**config.mk**
```make
export PLATFORM = asap7
export DESIGN_NAME = map_access_arbiter
export DESIGN_NICKNAME = d
export VERILOG_FILES = /design/src/rtl/map_access_arbiter.sv
export SDC_FILE = /design/constraint.sdc
export NUM_CORES = 1
export LEC_CHECK = 0
export BUFFER_PORTS_ARGS = -buffer_cell BUFx2_ASAP7_75t_R
export CELL_PAD_IN_SITES_DETAIL_PLACEMENT = 0
export CELL_PAD_IN_SITES_GLOBAL_PLACEMENT = 1
export CORE_MARGIN = 0.75
export CORE_UTILIZATION = 28
export CORNER = BC
export CTS_BUF_LIST = BUFx16f_ASAP7_75t_R
export DETAILED_ROUTE_END_ITERATION = 10
export GPL_TIMING_DRIVEN = 0
export PLACE_DENSITY_LB_ADDON = 0.1
export SYNTH_ARGS = -nofsm -noshare
export SYNTH_HDL_FRONTEND = slang
export SYNTH_SLANG_ARGS = --single-unit
```
**constraint.sdc**
```tcl
# times in ps, capacitances in fF
create_clock -name clock_50 -period 340 [get_ports clock_50]
set_clock_uncertainty 20 [all_clocks]
set_input_delay 34 -clock clock_50 [delete_from_list [all_inputs] [get_ports clock_50]]
set_output_delay 34 -clock clock_50 [all_outputs]
set_load 5 [all_outputs]
```
**src/rtl/map_access_arbiter.sv**
```systemverilog
// rtl/map_access_arbiter.sv - tile-map RAM arbiter: display reads vs two game-logic writers
//
// Purpose: shares one map RAM port between the display pipeline and two
// game-logic write requesters. Writes are only granted inside the window
// between EOF and the following SOF, never while the display is reading.
// Competing writers are served round-robin. Each grant takes an ARB cycle
// followed by a WRITE cycle, so at most one write lands every two cycles.
//
// Optional feature macro: MAP_ARB_STATS_EN
//   defined   : wr_count counts ram_we cycles per frame (saturates at 255,
//               cleared on EOF; EOF together with a write loads 1)
//   undefined : wr_count is tied to 0 and no counter is built
//
// Ports:
//   clock_50      in   system clock, rising edge
//   reset_n       in   asynchronous active-low reset
//   SOF, EOF      in   start/end-of-frame pulses
//   vid_rd        in   display reads the map this cycle
//   vid_addr      in   display read address (AW)
//   req0, req1    in   write requests, held until ack
//   addr0, addr1  in   write addresses (AW)
//   data0, data1  in   write data (DW)
//   ack0, ack1    out  one-cycle write-done pulses
//   ram_we        out  map RAM write enable
//   ram_addr      out  map RAM address (AW)
//   ram_wdata     out  map RAM write data (DW)
//   wr_count      out  writes this frame (8)
//   vid_conflict  out  sticky: display read during a write

module map_access_arbiter #(
   parameter int AW = 8,
   parameter int DW = 4
) (
   input  logic          clock_50,
   input  logic          reset_n,
   input  logic          SOF,
   input  logic          EOF,
   input  logic          vid_rd,
   input  logic [AW-1:0] vid_addr,
   input  logic          req0,
   input  logic          req1,
   input  logic [AW-1:0] addr0,
   input  logic [AW-1:0] addr1,
   input  logic [DW-1:0] data0,
   input  logic [DW-1:0] data1,
   output logic          ack0,
   output logic          ack1,
   output logic          ram_we,
   output logic [AW-1:0] ram_addr,
   output logic [DW-1:0] ram_wdata,
   output logic [7:0]    wr_count,
   output logic          vid_conflict
);

   typedef enum logic [1:0] {
      S_CLOSED = 2'd0,
      S_ARB    = 2'd1,
      S_WRITE  = 2'd2
   } state_t;

   state_t r_state;
   state_t w_next;
   logic   r_window;
   logic   r_ptr;
   logic   r_sel;
   logic   r_conflict;
   logic   w_pick;
   logic   w_grant;

   // Both requesting: the pointer decides; otherwise whichever one is asking.
   assign w_pick  = (req0 && req1) ? r_ptr : req1;
   assign w_grant = (r_state == S_ARB) && (w_next == S_WRITE);

   // SOF has priority so a coincident SOF+EOF leaves the window closed.
   always_ff @(posedge clock_50 or negedge reset_n) begin
      if (!reset_n) begin
         r_window <= 1'b0;
      end else if (SOF) begin
         r_window <= 1'b0;
      end else if (EOF) begin
         r_window <= 1'b1;
      end
   end

   always_ff @(posedge clock_50 or negedge reset_n) begin
      if (!reset_n) begin
         r_state <= S_CLOSED;
      end else begin
         r_state <= w_next;
      end
   end

   // WRITE always exits after one cycle, so a SOF arriving mid-write
   // cannot cut it short; it only stops the next grant.
   always_comb begin
      w_next = r_state;
      case (r_state)
         S_CLOSED: if (r_window) w_next = S_ARB;
         S_ARB: begin
            if (!r_window) begin
               w_next = S_CLOSED;
            end else if (!vid_rd && (req0 || req1)) begin
               w_next = S_WRITE;
            end
         end
         S_WRITE:  w_next = r_window ? S_ARB : S_CLOSED;
         default:  w_next = S_CLOSED;
      endcase
   end

   // Outputs decode directly from state, so asserting reset drops ram_we
   // and the acks immediately.
   always_comb begin
      ram_we    = 1'b0;
      ack0      = 1'b0;
      ack1      = 1'b0;
      ram_addr  = vid_addr;
      ram_wdata = '0;
      if (r_state == S_WRITE) begin
         ram_we    = 1'b1;
         ack0      = ~r_sel;
         ack1      = r_sel;
         ram_addr  = r_sel ? addr1 : addr0;
         ram_wdata = r_sel ? data1 : data0;
      end
   end

   always_ff @(posedge clock_50 or negedge reset_n) begin
      if (!reset_n) begin
         r_sel <= 1'b0;
         r_ptr <= 1'b0;
      end else begin
         if (w_grant) begin
            r_sel <= w_pick;
         end
         if (r_state == S_WRITE) begin
            r_ptr <= ~r_sel;
         end
      end
   end

   always_ff @(posedge clock_50 or negedge reset_n) begin
      if (!reset_n) begin
         r_conflict <= 1'b0;
      end else if (ram_we && vid_rd) begin
         r_conflict <= 1'b1;
      end
   end

   assign vid_conflict = r_conflict;

`ifdef MAP_ARB_STATS_EN
   logic [7:0] r_wr_count;

   always_ff @(posedge clock_50 or negedge reset_n) begin
      if (!reset_n) begin
         r_wr_count <= 8'd0;
      end else if (EOF) begin
         r_wr_count <= {7'd0, ram_we};
      end else if (ram_we && (r_wr_count != 8'hFF)) begin
         r_wr_count <= r_wr_count + 8'd1;
      end
   end

   assign wr_count = r_wr_count;
`else
   assign wr_count = 8'd0;
`endif

endmodule

```
Word level (Yosys, flattened, before mapping)

Cells that the tools add are included.

Logic and storage cells: 32
Output and inout bits: 24
Bits in registers: 6
Input bits: 39

Reductions and logical operators: 8
Mux-type cells: 15
Bitwise gates (word level): 1
Eq/ne operators: 3

Operator list:

| operator                                                               | count |
|---|---|
| 8-bit 2-to-1 mux                                                       | 2 |
| 4-bit 2-to-1 mux                                                       | 2 |
| 1-bit 2-to-1 mux                                                       | 7 |
| 2-bit 2-to-1 mux                                                       | 3 |
| 2-bit case mux with 3 select lines                                     | 1 |
| 2-bit equality test (second input constant)                            | 2 |
| 1-bit logical AND                                                      | 4 |
| 2-bit by 1-bit equality test with 1-bit output (second input constant) | 1 |
| 2-bit logical NOT                                                      | 1 |
| 2-bit nonzero test                                                     | 1 |
| 1-bit logical NOT                                                      | 1 |
| 1-bit logical OR                                                       | 1 |
| 1-bit NOT                                                              | 1 |

Depth between registers and ports, before layout

Gate-level depths: netlist of run 1.

Depth in word-level cells: 7
Mapped depth: 4
Depth with buffers taken out: 3

Worst setup path before layout of run 1

Ideal clock, no wire load.

Kind: register to output
Start point: register r_state[0]
End point: output port ram_addr[1]
Path slack: 161.6 ps
Stages on the path, launching flop included: 4
Data required time: 286.0 ps
Path buffers: 1
Data arrival time: 124.4 ps
Cell sequence: DFFASRHQNx1 > AND2x4 > BUFx4f > AO21x2

Cells in the longest elaborated chain, start to end: 2

RTL lines:

| element                  | line | RTL |
|---|---|---|
| start: declaration       | 61   | `state_t r_state;` |
| start signal: assignment | 89   | `r_state <= w_next;` |
| 2-bit equality test      | 119  | `if (r_state == S_WRITE) begin` |
| 8-bit 2-to-1 mux         | 119  |  |
| end: declaration         | 49   | `output logic [AW-1:0] ram_addr,` |

No other way between the ends.

Worst setup path in the final report of run 1

Start point: register r_sel
End point: output port ram_addr[2]

Cells in the longest elaborated chain, start to end: 2

RTL lines:

| element                  | line | RTL |
|---|---|---|
| start: declaration       | 65   | `logic r_sel;` |
| start signal: assignment | 134  | `r_sel <= w_pick;` |
| 8-bit 2-to-1 mux         | 123  | `ram_addr = r_sel ? addr1 : addr0;` |
| 8-bit 2-to-1 mux         | 119  |  |

No other way between the ends.

==> qor.txt, run 1 <==
status: complete, no violations
Static Leak: 0.009382 uW
warnings from Yosys: 1
distinct cell type count after synthesis: 19
post-synthesis instance area: 9.287 um^2
half-perimeter wire length after detailed placement: 206.2 um
switching power: 58.78 uW
buffers inserted during post-CTS setup optimization: 0
leading cell type by number of instances after synthesis: AO21x1
post-detailed-route wirelength per cell: 1.215 um
starting density of the core: 28.62%
achievable frequency: 4.468 GHz
final number of max-transition violations: 0
worst slew pin tran: 49.97 ps
via count normalized by instance count: 4.865
violation count after the first detailed-route iteration: 12
CTS H-tree depth: 1
maximum fanout count along the critical path: 10
CP Data Arrival Time: 170 ps
total number of vias: 973
insertion delay of the later-clocked pin in the worst-skew pair: 26 ps
DRC violations left: 0
Area contributors post-synth: DFFASRHQNx1 24%, AO21x1 16%, AND2x2 15%
number of inserted diodes: 0
post-detailed-routing wire length: 243 um
share of the synthesized area in the top cell type: 24.49%
synthesized area per cell: 0.1067 um^2
synth cell count leaders: 17 x AO21x1, 16 x AND2x2, 12 x OA21x2
port bufs: 54
Placer Congestion: 0.4779
required time of the worst setup path: 286 ps
power share of the combinational group: 39.0%
number of buffers on the longest clock path: 2
1st-pass router iterations: 2
count of endpoints failing setup in the final report: 0
number of buffers inserted during clock tree synthesis: 3
fraction of layout cells with a size suffix above 1: 68.35%
maximum number of pins on one net before global-route repair: 11
kind of capture point of the worst setup path: output pin
maximum resistive drop on vdd: 8.524 mV
number of sinks driven by the clock tree: 6
sequential group share of total power: 15.7%
Overflow after GRT: 0
placeable core area: 32.46 um^2
Ports: 63
die span in y: 7.259 um
post-CTS clock slew at the launch and capture registers of the worst setup and hold paths: 5 ps
Synth async-reset ratio: 100.0%
power density of the placed cells: 13230 nW/um^2
TritonCTS clock tree: done
Final ANT Viol Nets: 0
area of the die: 52.69 um^2
Area Overhead vs Synth: 73.16%
proportion of power drawn by the clock network: 45.3%
worst hold-check path type: in -> reg
Pint: 154.0 uW
max-cap violation count: 0
wire length of the first global-routing pass: 386 um
Worst Path Class, Setup: reg -> out
gate count after technology mapping: 87
vias in the first global route: 1043
sum of negative setup slack: 0 ps
number of synthesized register bits: 6
chip width: 7.259 um
final period demand of the worst path: 223.8 ps
Tcrit/Tclk final: 65.83%
Clock Root Buffer: BUFx16f
switching power as a share of total power: 27.62%
startpoint class of the critical path: register
commonest register cell after synthesis: DFFASRHQNx1
post-cts repair resize count: 0
relative slew slack: 84.38%
final hold violations: 0
CTS Hold Bufs: 2
most area-hungry cell type in the Yosys netlist: DFFASRHQNx1
sequential cell area fraction in the yosys report: 24.49%
aggregate global-route resource usage: 5.901%
count of nets after finishing: 199
Final Total Pwr: 212.8 uW
# rows: 21
unrepaired setup endpoints after global routing: false
-- metal layers --
metal | vias up | GRT usage, % | wire length, um
M3 | 74 | 10.95 | 106
M4 | 35 | 4.337 | 34
M6 | 0 | 0 | 0
M2 | 455 | 11.01 | 79
M5 | 0 | 3.036 | 23
M1 | 409 | - | -
M7 | - | 0 | 0
-- power groups by stage --
| stage | combinational, uW | sequential, uW | clock (uW) |
|---|---|---|---|
| after floorplan | 64.3 | 33.1 | 0 |
| after global placement | 82.4 | 33.8 | 0 |
| after detailed placement | 83.2 | 33.8 | 0 |
| after CTS | 83.7 | 33.6 | 97.0 |
| after global routing | 87.4 | 34.0 | 99.0 |
| final | 82.9 | 33.5 | 96.4 |
-- area by class of cell --
cell class / instances / area [um^2]
Buffer: 12 / 1.006
Clock buffer: 3 / 0.9623
Fill cell: 206 / 16.37
Inverter: 8 / 0.3937
Multi-Input combinational cell: 59 / 5.526
Sequential cell: 6 / 2.274
Tap cell: 42 / 1.225
Tie cell: 14 / 0.6124
Timing Repair Buffer: 56 / 4.082
-- cells by family (layout without fill, tap and decap cells) --
family | after synthesis | after routing | share of synthesized area (%)
other | 2 | 14 | 0.9419
and+or+nand+nor | 25 | 25 | 24.80
DFF | 6 | 6 | 24.49
AOI/OAI and AO/OA | 34 | 34 | 34.69
buffers and inverters | 20 | 79 | 15.07
-- critical path, stage by stage, from the launching register on --
cell	delay (ps)
DFFASRHQNx1	52
INVx2	14
BUFx3	22
AO21x1	18
AO21x2	16
BUFx2	19
-- sequential cells by signal, summed over array words and instances, names as in the netlist --
signal,flops
r_state,2
r_ptr,1
r_sel,1
r_window,1
vid_conflict,1
-- cells in the final DEF (no fill, tap or decap) --
master and count:
BUFx6f 1, NOR2x1 3, AND5x1 1, OR5x1 1, AND3x1 2, INVx2 3
OA21x2 12, BUFx16f 3, BUFx3 1, BUFx4f 1, AND2x2 16, AO21x1 17
AND2x4 1, TIEHIx1 6, INVx1 5, NAND2x1 1, TIELOx1 8, DFFASRHQNx1 6
BUFx2 65, AO21x2 5
-- through the flow --
stage | cell area (um^2) | setup slack, ps | hold WS, ps | util [%] | instances
3_5_place_dp | 14.97 | 143.0 | 19.02 | 46.14 | 195
2_1_floorplan | 9.812 | 161.6 | -2.904 | - | 99
5_1_grt | 16.08 | 110.5 | 2.353 | 49.55 | 200
3_3_place_gp | 14.97 | 142.6 | 18.56 | 46.14 | 195
6_report | 16.08 | 116.2 | 2.090 | 49.55 | 200
4_1_cts | 16.08 | 115.2 | 2.120 | 49.55 | 200
-- worst paths after layout --
check / from / endpoint / slack (ps) / depth (start not counted)
min: SOF / r_window / 2 / 3
max in group asynchronous: reset_n / vid_conflict / 282 / 3
max: r_sel / ram_addr[2] / 116 / 5
min in group asynchronous: reset_n / r_state[0] / 9 / 3
max reg2reg: r_state[0] / r_sel / 192 / 3
min reg2reg: vid_conflict / vid_conflict / 27 / 2
Note: power is estimated with default switching activity, not from simulation.
==> run 2, diff against run 1 <==
ABC_AREA = 1   (was not set)
clock period = 210 ps   (was 340 ps; I/O delays follow)
==> qor.txt, run 2 <==
setup ws final: 4.605 ps
worst slew pin tran: 41.86 ps
maximum resistive drop on vdd: 4.350 mV
M4 Wirelength: 34 um
count of endpoints failing setup in the final report: 0
depth of the worst hold-timing path: 3
port bufs: 54
share of the synthesized area in the top cell type: 22.10%
Detail Route M3 WL: 98 um
sum of negative setup slack: 0 ps
Area contributors post-synth: DFFASRHQNx1 22%, NAND2x1 16%, OAI21x1 12%
starting density of the core: 28.65%
startpoint class of the critical path: register
relative slew slack: 86.92%
Reg2Reg Depth: 6
vias in the first global route: 1123
Final Total Pwr: 324.4 uW
TritonCTS clock tree: done
post-detailed-routing wire length: 250 um
commonest register cell after synthesis: DFFASRHQNx1
Area Overhead vs Synth: 76.50%
via count normalized by instance count: 4.502
highest-delay cell along the critical path: DFFASRHQNx1
leading cell type by number of instances after synthesis: INVx1
Ports: 63
gate count after technology mapping: 99
start point of the critical path: r_state[0]
CP Data Arrival Time: 164 ps
1st-pass router iterations: 2
count of nets after finishing: 222
Placer Congestion: 0.5105
non-filler instance count after layout: 225
die span in y: 7.563 um
placeable core area: 35.93 um^2
CTS H-tree depth: 1
sequential cell area fraction in the yosys report: 22.10%
number of inserted diodes: 0
capturing point of the worst reg2reg path: r_sel
max-cap violation count: 0
M2 wire length: 92 um
Tcrit/Tclk final: 97.81%
commonest cells after routing, fill and taps aside: 64 x BUFx2, 24 x INVx1, 18 x NAND2x1
wire length of the first global-routing pass: 434 um
Critical R2R Launch: r_state[0]
fraction of layout cells with a size suffix above 1: 48.62%
Worst Path Class, Setup: reg -> out
final period demand of the worst path: 205.4 ps
chip width: 7.563 um
synth cell count leaders: 24 x INVx1, 19 x NAND2x1, 11 x OAI21x1
final number of max-transition violations: 0
cell-by-cell listing of the critical path: INVx3 -> NOR2x2 -> BUFx6f -> OAI21x1 -> BUFx2
delay of the slowest critical-path stage: 54 ps
DRC violations left: 0
number of buffers on the longest clock path: 2
maximum number of pins on one net before global-route repair: 11
Most flops, register: r_state
Synth async-reset ratio: 100.0%
insertion delay of the later-clocked pin in the worst-skew pair: 26 ps
Final ANT Viol Nets: 0
required time of the worst setup path: 169 ps
worst hold-check path type: in -> reg
post-synthesis instance area: 10.29 um^2
most area-hungry cell type in the Yosys netlist: DFFASRHQNx1
kind of capture point of the worst setup path: output pin
instance count after placement with tap cells included: 209
filler cell count: 216
synthesized area per cell: 0.1040 um^2
Clock Root Buffer: BUFx16f
violation count after the first detailed-route iteration: 5
aggregate global-route resource usage: 5.877%
maximum fanout count along the critical path: 10
final hold violations: 0
number of sinks driven by the clock tree: 6
number of synthesized register bits: 6
Overflow after GRT: 0
end of the critical path: ram_addr[5]
worst slack after detailed placement: 24.70 ps
total number of vias: 1013
status: complete, no violations
r2r setup slk: 49 ps
distinct cell type count after synthesis: 20
share of the core filled with cells: 50.57%
post-detailed-route wirelength per cell: 1.111 um
most common cell after layout, fill and taps aside: BUFx2
Static Leak: 0.01045 uW
warnings from Yosys: 1
achievable frequency: 4.869 GHz
post-CTS clock slew at the launch and capture registers of the worst setup and hold paths: 5 ps
area of the die: 57.20 um^2
flip-flop count of the largest register after layout: 2
half-perimeter wire length after detailed placement: 209.3 um
number of buffers inserted during clock tree synthesis: 3
# rows: 22
power density of the placed cells: 17850 nW/um^2
[run 2: cell types whose count changed in the layout (fill, tap and decap cells not counted), sizes merged, moves of 2 or more]
cell   before  now
NAND3       0    2
AND3        2    0
NAND2       1   21
OAI21       0   11
INV         8   27
AOI21       0    3
OA21       12    1
AO21       22    9
BUF        71   80
OAI22       0    4
AND2       17    0
[run 2: logic make-up after synthesis]
group,share of synthesized area [%]
buffers and inverters,20.96
other,0.8499
and+or+nand+nor,25.92
DFF,22.10
AOI/OAI and AO/OA,30.17
[run 2: how the worst min path moves through the flow]
stage	startpoint	endpoint	slack, ps
final	req0	r_state[1]	1
after global routing	EOF	r_window	2
after CTS	EOF	r_window	2
after detailed placement	reset_n	vid_conflict	5
after global placement	reset_n	vid_conflict	4
after floorplan	reset_n	r_ptr	-16
[run 2: area by class of cell]
cell class	count	area [um^2]	share of cell area [%]
Buffer	10	0.8748	4.815
Multi-Input combinational cell	54	5.832	32.10
Inverter	27	1.283	7.063
Timing Repair Buffer	67	5.045	27.77
Tie cell	14	0.6124	3.371
Sequential cell	6	2.274	12.52
Tap cell	44	1.283	7.063
Clock buffer	3	0.9623	5.297
[run 2: through the flow]
| stage | hold slack (ps) | cell area (um^2) |
|---|---|---|
| after floorplan | -15.90 | 10.82 |
| final | 1.470 | 18.17 |
| after detailed placement | 5.162 | 16.04 |
| after global placement | 4.479 | 16.04 |
| after CTS | 1.515 | 17.86 |
| after global routing | 1.871 | 18.17 |
[run 2: where the power goes]
| part | total [uW] | switching (uW) | internal (uW) |
|---|---|---|---|
| sequential | 50.7 | 6.29 | 44.4 |
| combinational | 117 | 68.9 | 48.1 |
| clock | 157 | 27.0 | 130 |
[run 2: timing repair]
item                                    CTS  global route
resized for setup                         0             6
pin swaps                                 1             1
hold buffers                              7             0
hold endpoints to repair                 10             0
setup buffers                             4             2
endpoints found under the setup margin   12            12
[run 2: metal layers]
metal  global-route usage, %  share of wire [%]
M2                     11.03                 37
M3                     10.71                 39
M4                     3.548                 14
M5                     3.828                 10
M6                         0                  0
M7                         0                  0
[run 2: critical path, delay by kind of cell, from the launching register on]
family          cells  cell delay [ps]
compound gates      1               10
buf+inv             3               55
flops               1               54
simple gates        1               15
==> run 3, diff against run 2 <==
SETUP_SLACK_MARGIN = 20.0   (was not set)
clock period = 200 ps   (was 210 ps; I/O delays follow)
==> qor.txt, run 3 (synthesis gave the netlist of run 2 again) <==
count of endpoints failing setup in the final report: 0
flip-flop count of the largest register after layout: 2
number of buffers on the longest clock path: 2
chip width: 7.563 um
via count normalized by instance count: 4.487
placeable core area: 35.93 um^2
switching power as a share of total power: 30.78%
CP Data Arrival Time: 159 ps
commonest cells after routing, fill and taps aside: 59 x BUFx2, 24 x INVx1, 22 x BUFx3
Tcrit/Tclk final: 99.45%
delay of the slowest critical-path stage: 37 ps
Pint: 250.3 uW
power share of the combinational group: 40.1%
CTS H-tree depth: 1
post-detailed-routing wire length: 261 um
Placer Congestion: 0.5105
M2 wire length: 94 um
Area Overhead vs Synth: 86.55%
number of inserted diodes: 0
number of sinks driven by the clock tree: 6
sequential group share of total power: 14.5%
starting density of the core: 28.65%
switching power: 111.3 uW
relative slew slack: 88.15%
most common cell after layout, fill and taps aside: BUFx2
required time of the worst setup path: 160 ps
sum of negative setup slack: 0 ps
aggregate global-route resource usage: 5.967%
depth of the worst hold-timing path: 3
M3 track demand over resource: 10.88%
most used routing layer: M2
number of buffers inserted during clock tree synthesis: 3
unrepaired setup endpoints after global routing: true
Static Leak: 0.01170 uW
maximum resistive drop on vdd: 4.726 mV
area of the die: 57.20 um^2
Worst Path Class, Setup: reg -> out
power density of the placed cells: 18830 nW/um^2
die span in y: 7.563 um
violation count after the first detailed-route iteration: 9
Detail Route M3 WL: 105 um
Final Total Pwr: 361.7 uW
Most flops, register: r_state
non-filler instance count after layout: 234
achievable frequency: 5.028 GHz
TritonCTS clock tree: done
M4 Wirelength: 34 um
r2r setup slk: 44 ps
final period demand of the worst path: 198.9 ps
post-CTS clock slew at the launch and capture registers of the worst setup and hold paths: 5 ps
Clock Root Buffer: BUFx16f
kind of capture point of the worst setup path: output pin
fraction of layout cells with a size suffix above 1: 51.05%
wire length of the first global-routing pass: 441 um
worst slew pin tran: 37.91 ps
startpoint class of the critical path: register
maximum number of pins on one net before global-route repair: 11
max-cap violation count: 0
vias in the first global route: 1137
post-detailed-route wirelength per cell: 1.115 um
worst hold-check path type: in -> reg
Overflow after GRT: 0
M4 demand-to-capacity share in global routing: 3.548%
# rows: 22
highest-delay cell along the critical path: DFFASRHQNx1
instance count after placement with tap cells included: 209
half-perimeter wire length after detailed placement: 209.3 um
cell-by-cell listing of the critical path: BUFx3 -> INVx3 -> NOR2x2 -> NAND2x2 -> OAI22x1 -> BUFx3
count of nets after finishing: 231
Critical R2R Launch: r_state[0]
status: complete, no violations
Ports: 63
insertion delay of the later-clocked pin in the worst-skew pair: 26 ps
Reg2Reg Depth: 7
launch instance of the worst min-delay path: req0
capturing point of the worst reg2reg path: r_sel
1st-pass router iterations: 2
most used cell, CP: BUFx3
hold-critical path endpoint: r_state[1]
port bufs: 54
proportion of power drawn by the clock network: 45.4%
final number of max-transition violations: 0
Final ANT Viol Nets: 0
maximum fanout count along the critical path: 6
final hold violations: 0
total number of vias: 1050
M2 capacity usage during global routing: 11.16%
DRC violations left: 0
-- run 3: per-layer routing --
| metal | up-vias | part of all wire (%) |
|---|---|---|
| M7 | - | 0 |
| M6 | 0 | 0 |
| M5 | 0 | 10 |
| M4 | 29 | 13 |
| M3 | 84 | 40 |
| M2 | 476 | 36 |
| M1 | 461 | - |
-- run 3: how the worst max path moves through the flow --
stage	start	endpoint	slack (ps)	cells after the start
after floorplan	r_state[0]	ram_addr[0]	34	4
after global routing	r_state[0]	ram_wdata[0]	-6	6
after detailed placement	r_state[1]	ram_addr[6]	16	5
after global placement	r_state[1]	ram_addr[4]	17	5
after CTS	r_state[0]	ram_wdata[2]	0.8	6
final	r_state[0]	ram_wdata[0]	1	6
-- run 3: what timing repair did --
item,in CTS,in global routing
hold buffers,8,0
resized for setup,7,6
pin swaps,6,3
endpoints found under the setup margin,15,15
gates cloned,0,1
setup buffers,5,8
hold endpoints to repair,10,0
-- run 3: cell type report --
cell class	count	area (um^2)
fillers	225	16.72
repair buffers	76	6.080
multi-input cells	54	5.832
flip-flops and latches	6	2.274
inverters	27	1.283
well taps	44	1.283
clock buffers	3	0.9623
plain buffers	10	0.8748
tie cells	14	0.6124
-- run 3: power by group through the flow --
stage	clock network, uW	logic, uW	registers [uW]
after floorplan	0	84.4	53.0
after global placement	0	116	53.6
after detailed placement	0	116	53.7
after CTS	165	124	52.4
after global routing	168	152	52.8
final	164	145	52.3
-- run 3: per-stage QoR --
step           instance area (um^2)  util [%]  worst slack (ps)  hold slack (ps)
2_1_floorplan                 10.82         -             33.74           -16.90
3_3_place_gp                  16.04     44.64             16.85            3.479
3_5_place_dp                  16.04     44.64             15.70            4.162
4_1_cts                       18.17     50.57            0.8449           0.5148
5_1_grt                       19.20     53.45            -5.732           0.8333
6_report                      19.20     53.45             1.101           0.5592
-- run 3: critical path: cells and delay by family, from the launching register on --
family | cells | cell delay [ps]
AOI/OAI and AO/OA | 1 | 12
and+or+nand+nor | 2 | 36
buffers and inverters | 3 | 44
DFF | 1 | 37
